$ cat config.mk
export PLATFORM = asap7
export DESIGN_NAME = mem_access_unit
export DESIGN_NICKNAME = d
export VERILOG_FILES = /design/src/rtl/mem_access_unit.sv
export SDC_FILE = /design/constraint.sdc
export NUM_CORES = 1
export LEC_CHECK = 0
export BUFFER_PORTS_ARGS = -buffer_cell BUFx2_ASAP7_75t_R
export CORE_ASPECT_RATIO = 1.4
export CORE_MARGIN = 1
export CORE_UTILIZATION = 40
export CORNER = WC
export DETAILED_ROUTE_END_ITERATION = 8
export SYNTH_ARGS = -nofsm -noshare
export SYNTH_HDL_FRONTEND = slang
export SYNTH_SLANG_ARGS = --single-unit
$ cat constraint.sdc
# times in ps, capacitances in fF
create_clock -name clk -period 929 [get_ports clk]
set_clock_uncertainty 20 [all_clocks]
set_input_delay 185.8 -clock clk [delete_from_list [all_inputs] [get_ports clk]]
set_output_delay 185.8 -clock clk [all_outputs]
set_load 2 [all_outputs]
$ cat src/rtl/mem_access_unit.sv
// Load/store execution stage: one data-memory bus transaction per operation, followed by
// optional pointer and load-data writeback through the register file write port.
module mem_access_unit #(
    parameter int REG_WIDTH = 16,
    parameter int REG_COUNT = 8,
    parameter int WAIT_MAX  = 15,
    localparam int RA_W     = $clog2(REG_COUNT)
) (
    input  logic                 clk,
    input  logic                 rst,
    input  logic                 start,
    input  logic                 is_store,
    input  logic                 byte_op,
    input  logic [1:0]           addr_mode,
    input  logic [RA_W-1:0]      base_reg,
    input  logic [RA_W-1:0]      data_reg,
    input  logic [REG_WIDTH-1:0] base_val,
    input  logic [REG_WIDTH-1:0] store_val,
    output logic                 busy,
    output logic                 done,
    output logic                 err,
    output logic                 mem_req,
    output logic                 mem_we,
    output logic [1:0]           mem_be,
    output logic [REG_WIDTH-1:0] mem_addr,
    output logic [REG_WIDTH-1:0] mem_wdata,
    input  logic                 mem_ack,
    input  logic [REG_WIDTH-1:0] mem_rdata,
    output logic [1:0]           rf_wr_en,
    output logic [RA_W-1:0]      rf_wr_addr,
    output logic [REG_WIDTH-1:0] rf_wr_data,
    output logic [2:0]           state_dbg
);

    localparam int HALF = REG_WIDTH / 2;
    localparam int WC_W = (WAIT_MAX > 1) ? $clog2(WAIT_MAX) : 1;
    localparam logic [WC_W-1:0] WAIT_LAST = WC_W'(WAIT_MAX - 1);

    typedef enum logic [2:0] {
        S_IDLE    = 3'd0,
        S_BUS     = 3'd1,
        S_WB_PTR  = 3'd2,
        S_WB_DATA = 3'd3,
        S_DONE    = 3'd4
    } state_t;

    state_t                 state;
    logic [WC_W-1:0]        wait_cnt;
    logic                   is_store_q;
    logic                   byte_q;
    logic [1:0]             mode_q;
    logic [RA_W-1:0]        base_reg_q;
    logic [RA_W-1:0]        data_reg_q;
    logic [REG_WIDTH-1:0]   new_ptr_q;
    logic [REG_WIDTH-1:0]   load_q;

    logic [REG_WIDTH-1:0]   size;
    logic [REG_WIDTH-1:0]   ea_next;
    logic [REG_WIDTH-1:0]   ptr_next;
    logic                   misaligned;

    assign state_dbg = state;

    always_comb begin
        size     = byte_op ? REG_WIDTH'(1) : REG_WIDTH'(2);
        ea_next  = base_val;
        ptr_next = base_val;
        case (addr_mode)
            2'b01: ptr_next = base_val + size;
            2'b10: ptr_next = base_val - size;
            2'b11: begin
                ea_next  = base_val - size;
                ptr_next = base_val - size;
            end
            default: ;
        endcase
        misaligned = !byte_op && ea_next[0];
    end

    // Byte loads return the addressed lane zero-extended into the low half.
    function automatic logic [REG_WIDTH-1:0] load_fmt(input logic [REG_WIDTH-1:0] rdata,
                                                      input logic is_byte,
                                                      input logic hi_lane);
        logic [HALF-1:0] lane;
        lane = hi_lane ? rdata[REG_WIDTH-1:HALF] : rdata[HALF-1:0];
        return is_byte ? {{(REG_WIDTH-HALF){1'b0}}, lane} : rdata;
    endfunction

    always_ff @(posedge clk) begin
        if (rst) begin
            state      <= S_IDLE;
            wait_cnt   <= '0;
            is_store_q <= 1'b0;
            byte_q     <= 1'b0;
            mode_q     <= 2'b00;
            base_reg_q <= '0;
            data_reg_q <= '0;
            new_ptr_q  <= '0;
            load_q     <= '0;
            busy       <= 1'b0;
            done       <= 1'b0;
            err        <= 1'b0;
            mem_req    <= 1'b0;
            mem_we     <= 1'b0;
            mem_be     <= 2'b00;
            mem_addr   <= '0;
            mem_wdata  <= '0;
            rf_wr_en   <= 2'b00;
            rf_wr_addr <= '0;
            rf_wr_data <= '0;
        end else begin
            done       <= 1'b0;
            err        <= 1'b0;
            rf_wr_en   <= 2'b00;
            rf_wr_addr <= '0;
            rf_wr_data <= '0;
            case (state)
                S_IDLE: begin
                    if (start) begin
                        busy       <= 1'b1;
                        wait_cnt   <= '0;
                        is_store_q <= is_store;
                        byte_q     <= byte_op;
                        mode_q     <= addr_mode;
                        base_reg_q <= base_reg;
                        data_reg_q <= data_reg;
                        new_ptr_q  <= ptr_next;
                        if (misaligned) begin
                            state <= S_DONE;
                            done  <= 1'b1;
                            err   <= 1'b1;
                        end else begin
                            state     <= S_BUS;
                            mem_req   <= 1'b1;
                            mem_we    <= is_store;
                            mem_addr  <= ea_next;
                            mem_be    <= byte_op ? (ea_next[0] ? 2'b10 : 2'b01) : 2'b11;
                            mem_wdata <= byte_op ? {2{store_val[HALF-1:0]}} : store_val;
                        end
                    end
                end
                S_BUS: begin
                    if (mem_ack) begin
                        mem_req   <= 1'b0;
                        mem_we    <= 1'b0;
                        mem_be    <= 2'b00;
                        mem_addr  <= '0;
                        mem_wdata <= '0;
                        load_q    <= load_fmt(mem_rdata, byte_q, mem_addr[0]);
                        if (mode_q != 2'b00) begin
                            state      <= S_WB_PTR;
                            rf_wr_en   <= 2'b11;
                            rf_wr_addr <= base_reg_q;
                            rf_wr_data <= new_ptr_q;
                        end else if (!is_store_q) begin
                            state      <= S_WB_DATA;
                            rf_wr_en   <= byte_q ? 2'b01 : 2'b11;
                            rf_wr_addr <= data_reg_q;
                            rf_wr_data <= load_fmt(mem_rdata, byte_q, mem_addr[0]);
                        end else begin
                            state <= S_DONE;
                            done  <= 1'b1;
                        end
                    end else if (wait_cnt == WAIT_LAST) begin
                        // Abandon the bus cycle; neither pointer nor data is written back.
                        mem_req   <= 1'b0;
                        mem_we    <= 1'b0;
                        mem_be    <= 2'b00;
                        mem_addr  <= '0;
                        mem_wdata <= '0;
                        state     <= S_DONE;
                        done      <= 1'b1;
                        err       <= 1'b1;
                    end else begin
                        wait_cnt <= wait_cnt + 1'b1;
                    end
                end
                S_WB_PTR: begin
                    if (!is_store_q) begin
                        state      <= S_WB_DATA;
                        rf_wr_en   <= byte_q ? 2'b01 : 2'b11;
                        rf_wr_addr <= data_reg_q;
                        rf_wr_data <= load_q;
                    end else begin
                        state <= S_DONE;
                        done  <= 1'b1;
                    end
                end
                S_WB_DATA: begin
                    state <= S_DONE;
                    done  <= 1'b1;
                end
                S_DONE: begin
                    state <= S_IDLE;
                    busy  <= 1'b0;
                end
                default: begin
                    state <= S_IDLE;
                    busy  <= 1'b0;
                end
            endcase
        end
    end

endmodule

==> results of run 1 <==
-- power breakdown --
part           leakage, nW  switching, W  internal [W]
clock network         41.9     0.0000370     0.0000350
logic                  864     0.0000303     0.0000254
registers              289    0.00000655      0.000119
-- state kept, by name, indices dropped and copies added, names as in the netlist --
register    count
rf_wr_en        2
done            1
mem_req         1
rf_wr_data     16
mem_addr       16
mem_be          2
base_reg_q      3
err             1
state_dbg       3
is_store_q      1
rf_wr_addr      3
mem_we          1
wait_cnt        4
mode_q          2
load_q         16
new_ptr_q      16
data_reg_q      3
busy            1
byte_q          1
mem_wdata      16
-- how the worst max path moves through the flow --
stage	cells after the start	startpoint	end
after floorplan	7	base_val[3]	new_ptr_q[15]
after CTS	6	state_dbg[0]	rf_wr_data[11]
after global placement	6	base_val[3]	new_ptr_q[15]
final	6	state_dbg[0]	rf_wr_data[11]
after detailed placement	6	base_val[3]	new_ptr_q[15]
after global routing	6	state_dbg[0]	rf_wr_data[11]
-- per-stage QoR --
step / std cells / setup slack [ps] / hold slack [ps] / power (W) / instance area, µm²
final: 917 / 335 / 56.3 / 0.000254 / 99.7
after global routing: 917 / 315 / 59.2 / 0.000263 / 99.7
after CTS: 917 / 339 / 56.8 / 0.000256 / 99.7
after detailed placement: 901 / 272 / 56.6 / 0.000187 / 97.2
after global placement: 901 / 277 / 57.4 / 0.000187 / 97.2
after floorplan: 718 / 332 / 54.1 / 0.000178 / 89.7
-- area by class of cell --
type	count	area share, %
tap	130	3.80
inverter	102	4.49
sequential	109	31.9
clock buffer	14	2.06
clock inverter	2	0.424
multi-input combinational	428	47.6
timing repair buffer	132	9.76
-- synth_stat cells --
library cell,count
AND2x2,45
AND3x1,23
AND4x1,15
AND5x1,3
AO211x2,3
AO21x1,29
AO221x1,4
AO22x1,1
AO31x2,1
AO32x1,5
AOI211x1,8
AOI21x1,12
AOI221x1,1
AOI22x1,1
BUFx2,71
BUFx3,5
BUFx6f,3
DFFHQNx1,109
INVx1,102
NAND2x1,45
NAND3x1,4
NOR2x1,27
NOR3x1,3
OA211x2,26
OA21x2,44
OA222x2,8
OA31x2,1
OAI21x1,12
OAI22x1,41
OR2x2,9
OR3x1,20
OR4x1,11
OR5x1,2
XNOR2x2,22
XOR2x2,2
-- layout by cell type, fill, tap and decap left out, types with 2 or more instances in the layout --
cell type	count
NOR3x1	3
OAI22x1	41
DFFHQNx1	109
INVx1	101
NOR2x1	27
OR4x1	11
BUFx2	131
AO21x1	29
XOR2x2	2
AOI21x1	12
OA211x2	26
OR2x2	9
AO32x1	5
BUFx3	2
XNOR2x2	22
OA21x2	44
OAI21x1	12
AND3x1	23
AND5x1	3
AOI211x1	8
AND4x1	15
NAND2x1	45
OR5x1	2
AND2x2	45
AO221x1	4
BUFx4	9
OA222x2	8
OR3x1	20
NAND3x1	4
AO211x2	3
BUFx24	2
-- per-layer routing --
| layer | global-route usage, % | share of wire (%) |
|---|---|---|
| M6 | 0 | 0 |
| M3 | 16.8 | 50 |
| M2 | 17.6 | 39 |
| M7 | 0 | 0 |
| M4 | 2.84 | 6.9 |
| M5 | 2.20 | 3.3 |
-- worst max-delay path, cell delays in order (launching register included) --
cell and delay, ps:
DFFHQNx1 130, INVx1 51, AND4x1 36, BUFx2 67
NAND2x1 161, OA222x2 97, NOR2x1 17
-- kinds of logic (layout without fill, tap and decap cells) --
kind of cell | count (synthesis) | in the layout | synth area share, %
and+or+nand+nor | 207 | 207 | 21.3
AOI/OAI and AO/OA | 197 | 197 | 27.2
buffers and inverters | 181 | 250 | 11.7
DFF | 109 | 109 | 35.4
xor gates and xnor gates | 24 | 24 | 4.29
==> results.cfg, run 1 <==
[run_status]
outcome = completed

[setup_path]
rr_worst_depth = 6
critPathKind = flop to flop
end_kind = flop
cp_data_required_time_ps = 1002
critical_path.max_fanout = 19
r2r_start = state_dbg[0]
r2r_slack_ps = 335
start_kind = flop
critPathArrivalTime_ps = 667
r2r-end = rf_wr_data[11]

[hold_path]
hp-start = mem_addr[8]
holdPathStages = 1
worstHoldPathType = flop to flop
hold_end = mem_addr[8]

[die]
die_h_um = 19.7
start_util_pct = 40.6
ios = 125
num_rows = 65
die_area_um2 = 289
fp.dieW_um = 14.7
core_um2 = 221

[layout]
fillers = 1183
syn2layout_area_growth_pct = 11.1
antenna_cells = 0
multiInputGateArea_um2 = 47.4
final_core_util_pct = 45.1
drive_gt1_share_pct = 39.4
seqCellArea_um2 = 31.8
nNetsFinal = 844

[drt]
wirelength_um = 1920
wire_per_inst_um = 2.09
detail_route.first_pass.iterations = 4
wl_m4_um = 133
antenna_left = 0
drt-vias-per-instance = 6.88
m3_length_um = 962
drt-initial-drc-count = 147
drc = 0
wl_m2_um = 756
via_count = 6307

[clock_network]
ctsResizeCount = 0
cts_made_buffers = 9
clk_pin_slew_ps = 48
cts_sinks = 109
postCtsHoldBufs = 0
clock_latency_ps = 102
ctsLongestPathBuffers = 2
postCtsSetupRepairBufs = 0
htree_levels = 3
root_buffer = BUFx4
cts_tree = built

[grt]
grt_max_degree = 46
grt_pass1_wl_um = 3020
grt_pass1_vias = 6111
grt.overflow.total = 0
track_usage_pct = 8.13

[logic_synthesis]
synth_warnings = 1
ys_top_cells_by_area = DFFHQNx1 (35%), OAI22x1 (6.7%), BUFx2 (5.8%)
yosysSeqAreaShare_pct = 35.4
yosysTopAreaCell = DFFHQNx1
synth_seq_cells = 109
synth_top_area_share_pct = 35.4
syn_inst = 718
synth_cell_types = 35
syn_nets = 780
avgSynthCellArea_um2 = 0.125
synthesis.area_um2 = 89.7

[sta]
worstMarginPinSlew_ps = 286
slew_headroom_pct = 10.5
rsz0062_at_grt = no
maxSlewViolCount = 0
min_period_over_period_pct = 63.9
hold_violations = 0
timing.fmax_mhz = 1680
setup_violations = 0
fin_setup_tns_ps = 0
fin_crit_ps = 594

[power_and_ir_drop]
vdd_ir_drop_max_uv = 1100
power_leakage_nw = 1190
power_density_nw_per_um2 = 2550

[place]
io_buffers = 124
post-dp-hpwl_um = 1450
routabilityCongestion = 0.545

[run]
maxCapViolCount = 0
Note: power is estimated with default switching activity, not from simulation.
==> inputs of run 2 (changes only) <==
Clock period 929 ps to 515 ps, I/O delays scaled along.
==> run 2 against run 1 <==
Net effect:
- combinational power increased by 89%
- design area increased by 2.7%
- critical path depth decreased by 1
- highest routed layer unchanged
- die area unchanged
- register-to-register slack got worse by 300 ps
- first-iteration DRC count decreased by 6.8%
==> results.cfg, run 2 (same netlist as run 1, synthesis figures left out) <==
[run_status]
outcome = completed

[clock_network]
cts_sinks = 109
ctsResizeCount = 0
postCtsSetupRepairBufs = 0
clk_pin_slew_ps = 52
cts_tree = built
cts_made_buffers = 9
clock_latency_ps = 102
htree_levels = 3
postCtsHoldBufs = 0
ctsLongestPathBuffers = 2
root_buffer = BUFx4

[power_and_ir_drop]
combPwrFrac_pct = 23.9
sw_frac_of_total_pct = 31.2
seqPwrFrac_pct = 50.4
vdd_ir_drop_max_uv = 1510
power_switching_w = 0.000140
clkPwrFrac_pct = 25.7
power_leakage_nw = 1240
p_total_w = 0.000448
power_density_nw_per_um2 = 4380
intPower_w = 0.000307

[place]
placed_area_um2 = 100
io_buffers = 124
post-dp-hpwl_um = 1550
placedCellCount = 938
routabilityCongestion = 0.561

[setup_path]
slowest_delay_ps = 131
start_kind = flop
cp_data_required_time_ps = 591
r2r_slack_ps = 35
end_kind = flop
critPathKind = flop to flop
r2r-end = rf_wr_data[9]
critical_path.max_fanout = 19
worst-path-buf-inv = 1
rr_worst_depth = 5
worst_path_max_delay_cell = NAND2x1
r2r_start = state_dbg[2]
critPathArrivalTime_ps = 556
cp_num_cells = 5
critPathTopFamily = simple AND/OR/NAND/NOR gates
crit_chain = BUFx2 -> AND4x1 -> NAND2x1 -> OA222x2 -> NOR2x1

[hold_path]
hold_end = wait_cnt[1]
worstHoldPathType = input pin to flop
holdPathStages = 2
hp-start = rst

[layout]
nNetsFinal = 881
syn2layout_area_growth_pct = 14.1
antenna_cells = 0
drive_gt1_share_pct = 42.1
final_common_cell = BUFx2
fillers = 1183
final_cell_mix = BUFx2 (160), DFFHQNx1 (109), INVx1 (101)
instances_no_fill = 954
finish.instance_area_um2 = 102

[drt]
wl_m2_um = 759
drt-initial-drc-count = 137
via_count = 6446
wl_m4_um = 138
drt-vias-per-instance = 6.76
route.top_layer_used = M5
m3_length_um = 1000
antenna_left = 0
detail_route.first_pass.iterations = 4
wirelength_um = 1980
drc = 0
wire_per_inst_um = 2.07

[die]
start_util_pct = 40.6
fp.dieW_um = 14.7
core_um2 = 221
num_rows = 65
die_h_um = 19.7
die_area_um2 = 289
ios = 125

[grt]
grt_max_degree = 26
grt_pass1_vias = 6277
track_usage_pct = 8.31
grt.overflow.total = 0
grt_pass1_wl_um = 3100

[sta]
worstMarginPinSlew_ps = 283
min_period_over_period_pct = 93.2
hold_violations = 0
slew_headroom_pct = 11.7
setup_violations = 0
timing.fmax_mhz = 2080
fin_setup_tns_ps = 0
maxSlewViolCount = 0
holdWs_ps = 17.2
rsz0062_at_grt = no
fin_crit_ps = 480

[run]
maxCapViolCount = 0
==> run 2: worst max-delay path by stage <==
stage,startpoint,end,slack [ps]
final,state_dbg[2],rf_wr_data[9],35
after floorplan,base_val[3],new_ptr_q[15],1
after detailed placement,base_val[6],new_ptr_q[12],24
after global routing,state_dbg[2],rf_wr_data[12],14
after global placement,base_val[6],new_ptr_q[12],25
after CTS,state_dbg[2],rf_wr_data[12],37
==> run 2: cell type report <==
| cell class | count | area [µm²] | share of cell area, % |
|---|---|---|---|
| Clock buffer | 11 | 1.33 | 1.30 |
| Tap cell | 130 | 3.79 | 3.70 |
| Timing Repair Buffer | 169 | 12.6 | 12.3 |
| Sequential cell | 109 | 31.8 | 31.1 |
| Clock inverter | 5 | 0.948 | 0.926 |
| Multi-Input combinational cell | 428 | 47.4 | 46.3 |
| Inverter | 102 | 4.48 | 4.37 |
==> run 2: layer usage <==
layer  vias up  global-route usage, %
M1        2618                      -
M2        3455                   17.7
M3         305                   17.6
M4          68                   2.42
M5           0                   2.51
M6           0                      0
M7           -                      0
==> run 2: per-stage QoR <==
step / worst slack, ps / util, %
after floorplan: 1.23 / -
after global placement: 25.4 / 45.3
after detailed placement: 24.0 / 45.3
after CTS: 37.2 / 46.4
after global routing: 14.2 / 46.4
final: 34.8 / 46.4
==> run 2: power by group through the flow <==
stage	Combinational [W]	Clock, W	Sequential [W]
3_3_place_gp	0.000107	0	0.000234
4_1_cts	0.000108	0.000117	0.000226
2_1_floorplan	0.0000895	0	0.000232
5_1_grt	0.000113	0.000123	0.000227
3_5_place_dp	0.000107	0	0.000234
6_report	0.000107	0.000115	0.000226
==> inputs of run 3 (changes only) <==
--- a/config.mk
+++ b/config.mk
@@ -12,4 +12,5 @@
 export CORNER = WC
 export DETAILED_ROUTE_END_ITERATION = 8
+export GPL_TIMING_DRIVEN = 0
 export SYNTH_ARGS = -nofsm -noshare
 export SYNTH_HDL_FRONTEND = slang
==> constraint.sdc (replaced) <==
# times in ps, capacitances in fF
create_clock -name clk -period 515 [get_ports clk]
set_clock_uncertainty 20 [all_clocks]
set_input_delay 77.25 -clock clk [delete_from_list [all_inputs] [get_ports clk]]
set_output_delay 77.25 -clock clk [all_outputs]
set_load 2 [all_outputs]
==> run 3 against run 2 <==
Net effect:
- global-route usage up 0.54 points
- wire length rose by 7.1%
- total power increased by 0.45%
- critical path type unchanged
- largest cell class unchanged
- highest routed layer unchanged
==> results.cfg, run 3 (same netlist as run 1, synthesis figures left out) <==
[grt]
grt_max_degree = 18
track_usage_pct = 8.85
grt.overflow.total = 0
grt_pass1_vias = 6400
grt_pass1_wl_um = 3250

[sta]
fin_setup_tns_ps = 0
timing.fmax_mhz = 1990
setup_violations = 0
slew_headroom_pct = 52.6
min_period_over_period_pct = 97.5
maxSlewViolCount = 0
fin_crit_ps = 502
hold_violations = 0
worstMarginPinSlew_ps = 152
rsz0062_at_grt = no

[drt]
wl_m4_um = 170
route.top_layer_used = M5
drt-initial-drc-count = 137
antenna_left = 0
via_count = 6677
m3_length_um = 1100
detail_route.first_pass.iterations = 2
drt-vias-per-instance = 6.83
wire_per_inst_um = 2.16
wl_m2_um = 776
drc = 0
wirelength_um = 2120

[clock_network]
root_buffer = BUFx4
ctsLongestPathBuffers = 2
cts_sinks = 109
clock_latency_ps = 100
cts_made_buffers = 9
htree_levels = 3
clk_pin_slew_ps = 48
cts_tree = built

[die]
die_area_um2 = 289
die_h_um = 19.7
num_rows = 65
core_um2 = 221
start_util_pct = 40.6
fp.dieW_um = 14.7
ios = 125

[place]
post-dp-hpwl_um = 1670
io_buffers = 114
routabilityCongestion = 0.547
placedCellCount = 962

[power_and_ir_drop]
p_total_w = 0.000450
power_density_nw_per_um2 = 4340
power_leakage_nw = 1280
vdd_ir_drop_max_uv = 1400

[setup_path]
r2r_slack_ps = 13
critical_path.max_fanout = 10
cp_data_required_time_ps = 575
slowest_delay_ps = 82
start_kind = flop
end_kind = flop
critPathTopFamily = buffers and inverters
worst_path_max_delay_cell = DFFHQNx1
critPathArrivalTime_ps = 562
cpMostUsedCell = BUFx3
worst-path-buf-inv = 4
crit_chain = BUFx3 -> INVx1 -> AND4x1 -> BUFx2 -> NAND2x1 -> BUFx3 -> OAI22x1 -> OA21x2
critPathKind = flop to flop

[run_status]
outcome = completed

[run]
maxCapViolCount = 0

[layout]
final_cell_mix = BUFx2 (184), DFFHQNx1 (109), INVx1 (102)
instances_no_fill = 978
final_common_cell = BUFx2
syn2layout_area_growth_pct = 15.6
drive_gt1_share_pct = 43.8
antenna_cells = 0
nNetsFinal = 906

[hold_path]
worstHoldPathType = input pin to flop
run 3: path summary, 6_finish.rpt:
path / startpoint / endpoint / depth (start not counted)
worst max-delay path: state_dbg[0] / rf_wr_data[7] / 8
worst min-delay path: store_val[0] / mem_wdata[0] / 4
worst max register to register: state_dbg[0] / rf_wr_data[7] / 8
worst min register to register: mem_addr[8] / mem_addr[8] / 1
run 3: power by group:
part	internal [W]	switching (W)	total (W)
registers	0.000215	0.00000952	0.000225
clock network	0.0000436	0.0000669	0.000111
logic	0.0000529	0.0000614	0.000115
total	0.000311	0.000138	0.000450
run 3: repair_timing:
action                     CTS  global route
gates resized for setup      0             3
setup endpoints to repair    0            31
hold buffers                 1             0
hold endpoints to repair     1             0
setup buffers                0             0
run 3: layout make-up:
cell class | count | area [µm²]
Timing Repair Buffer | 115 | 8.38
Inverter | 102 | 4.46
Sequential cell | 109 | 31.8
Multi-Input combinational cell | 428 | 47.4
Clock buffer | 12 | 1.44
Tap cell | 130 | 3.79
Buffer | 79 | 6.08
Fill cell | 1183 | 117
Clock inverter | 3 | 0.321
run 3: metrics by stage:
| stage | setup slack, ps | hold WS, ps | utilization (%) | instance area (µm²) |
|---|---|---|---|---|
| floorplan | 27.0 | 54.1 | - | 89.7 |
| global placement | -2.19 | 56.4 | 46.1 | 102 |
| detailed placement | -2.36 | 57.0 | 46.1 | 102 |
| CTS | 3.41 | 6.13 | 46.9 | 104 |
| global route | 3.98 | 3.28 | 47.0 | 104 |
| finish | 12.6 | 9.46 | 47.0 | 104 |
run 3: layer usage:
| metal | vias to the layer above | global-route usage (%) |
|---|---|---|
| M1 | 2667 | - |
| M2 | 3615 | 18.0 |
| M3 | 327 | 19.4 |
| M4 | 68 | 2.85 |
| M5 | 0 | 2.36 |
| M6 | 0 | 0 |
| M7 | - | 0 |
run 3: worst min-delay path: stages:
cell     delay [ps]
BUFx2            23
INVx1            15
OAI22x1          13
AND2x2           28
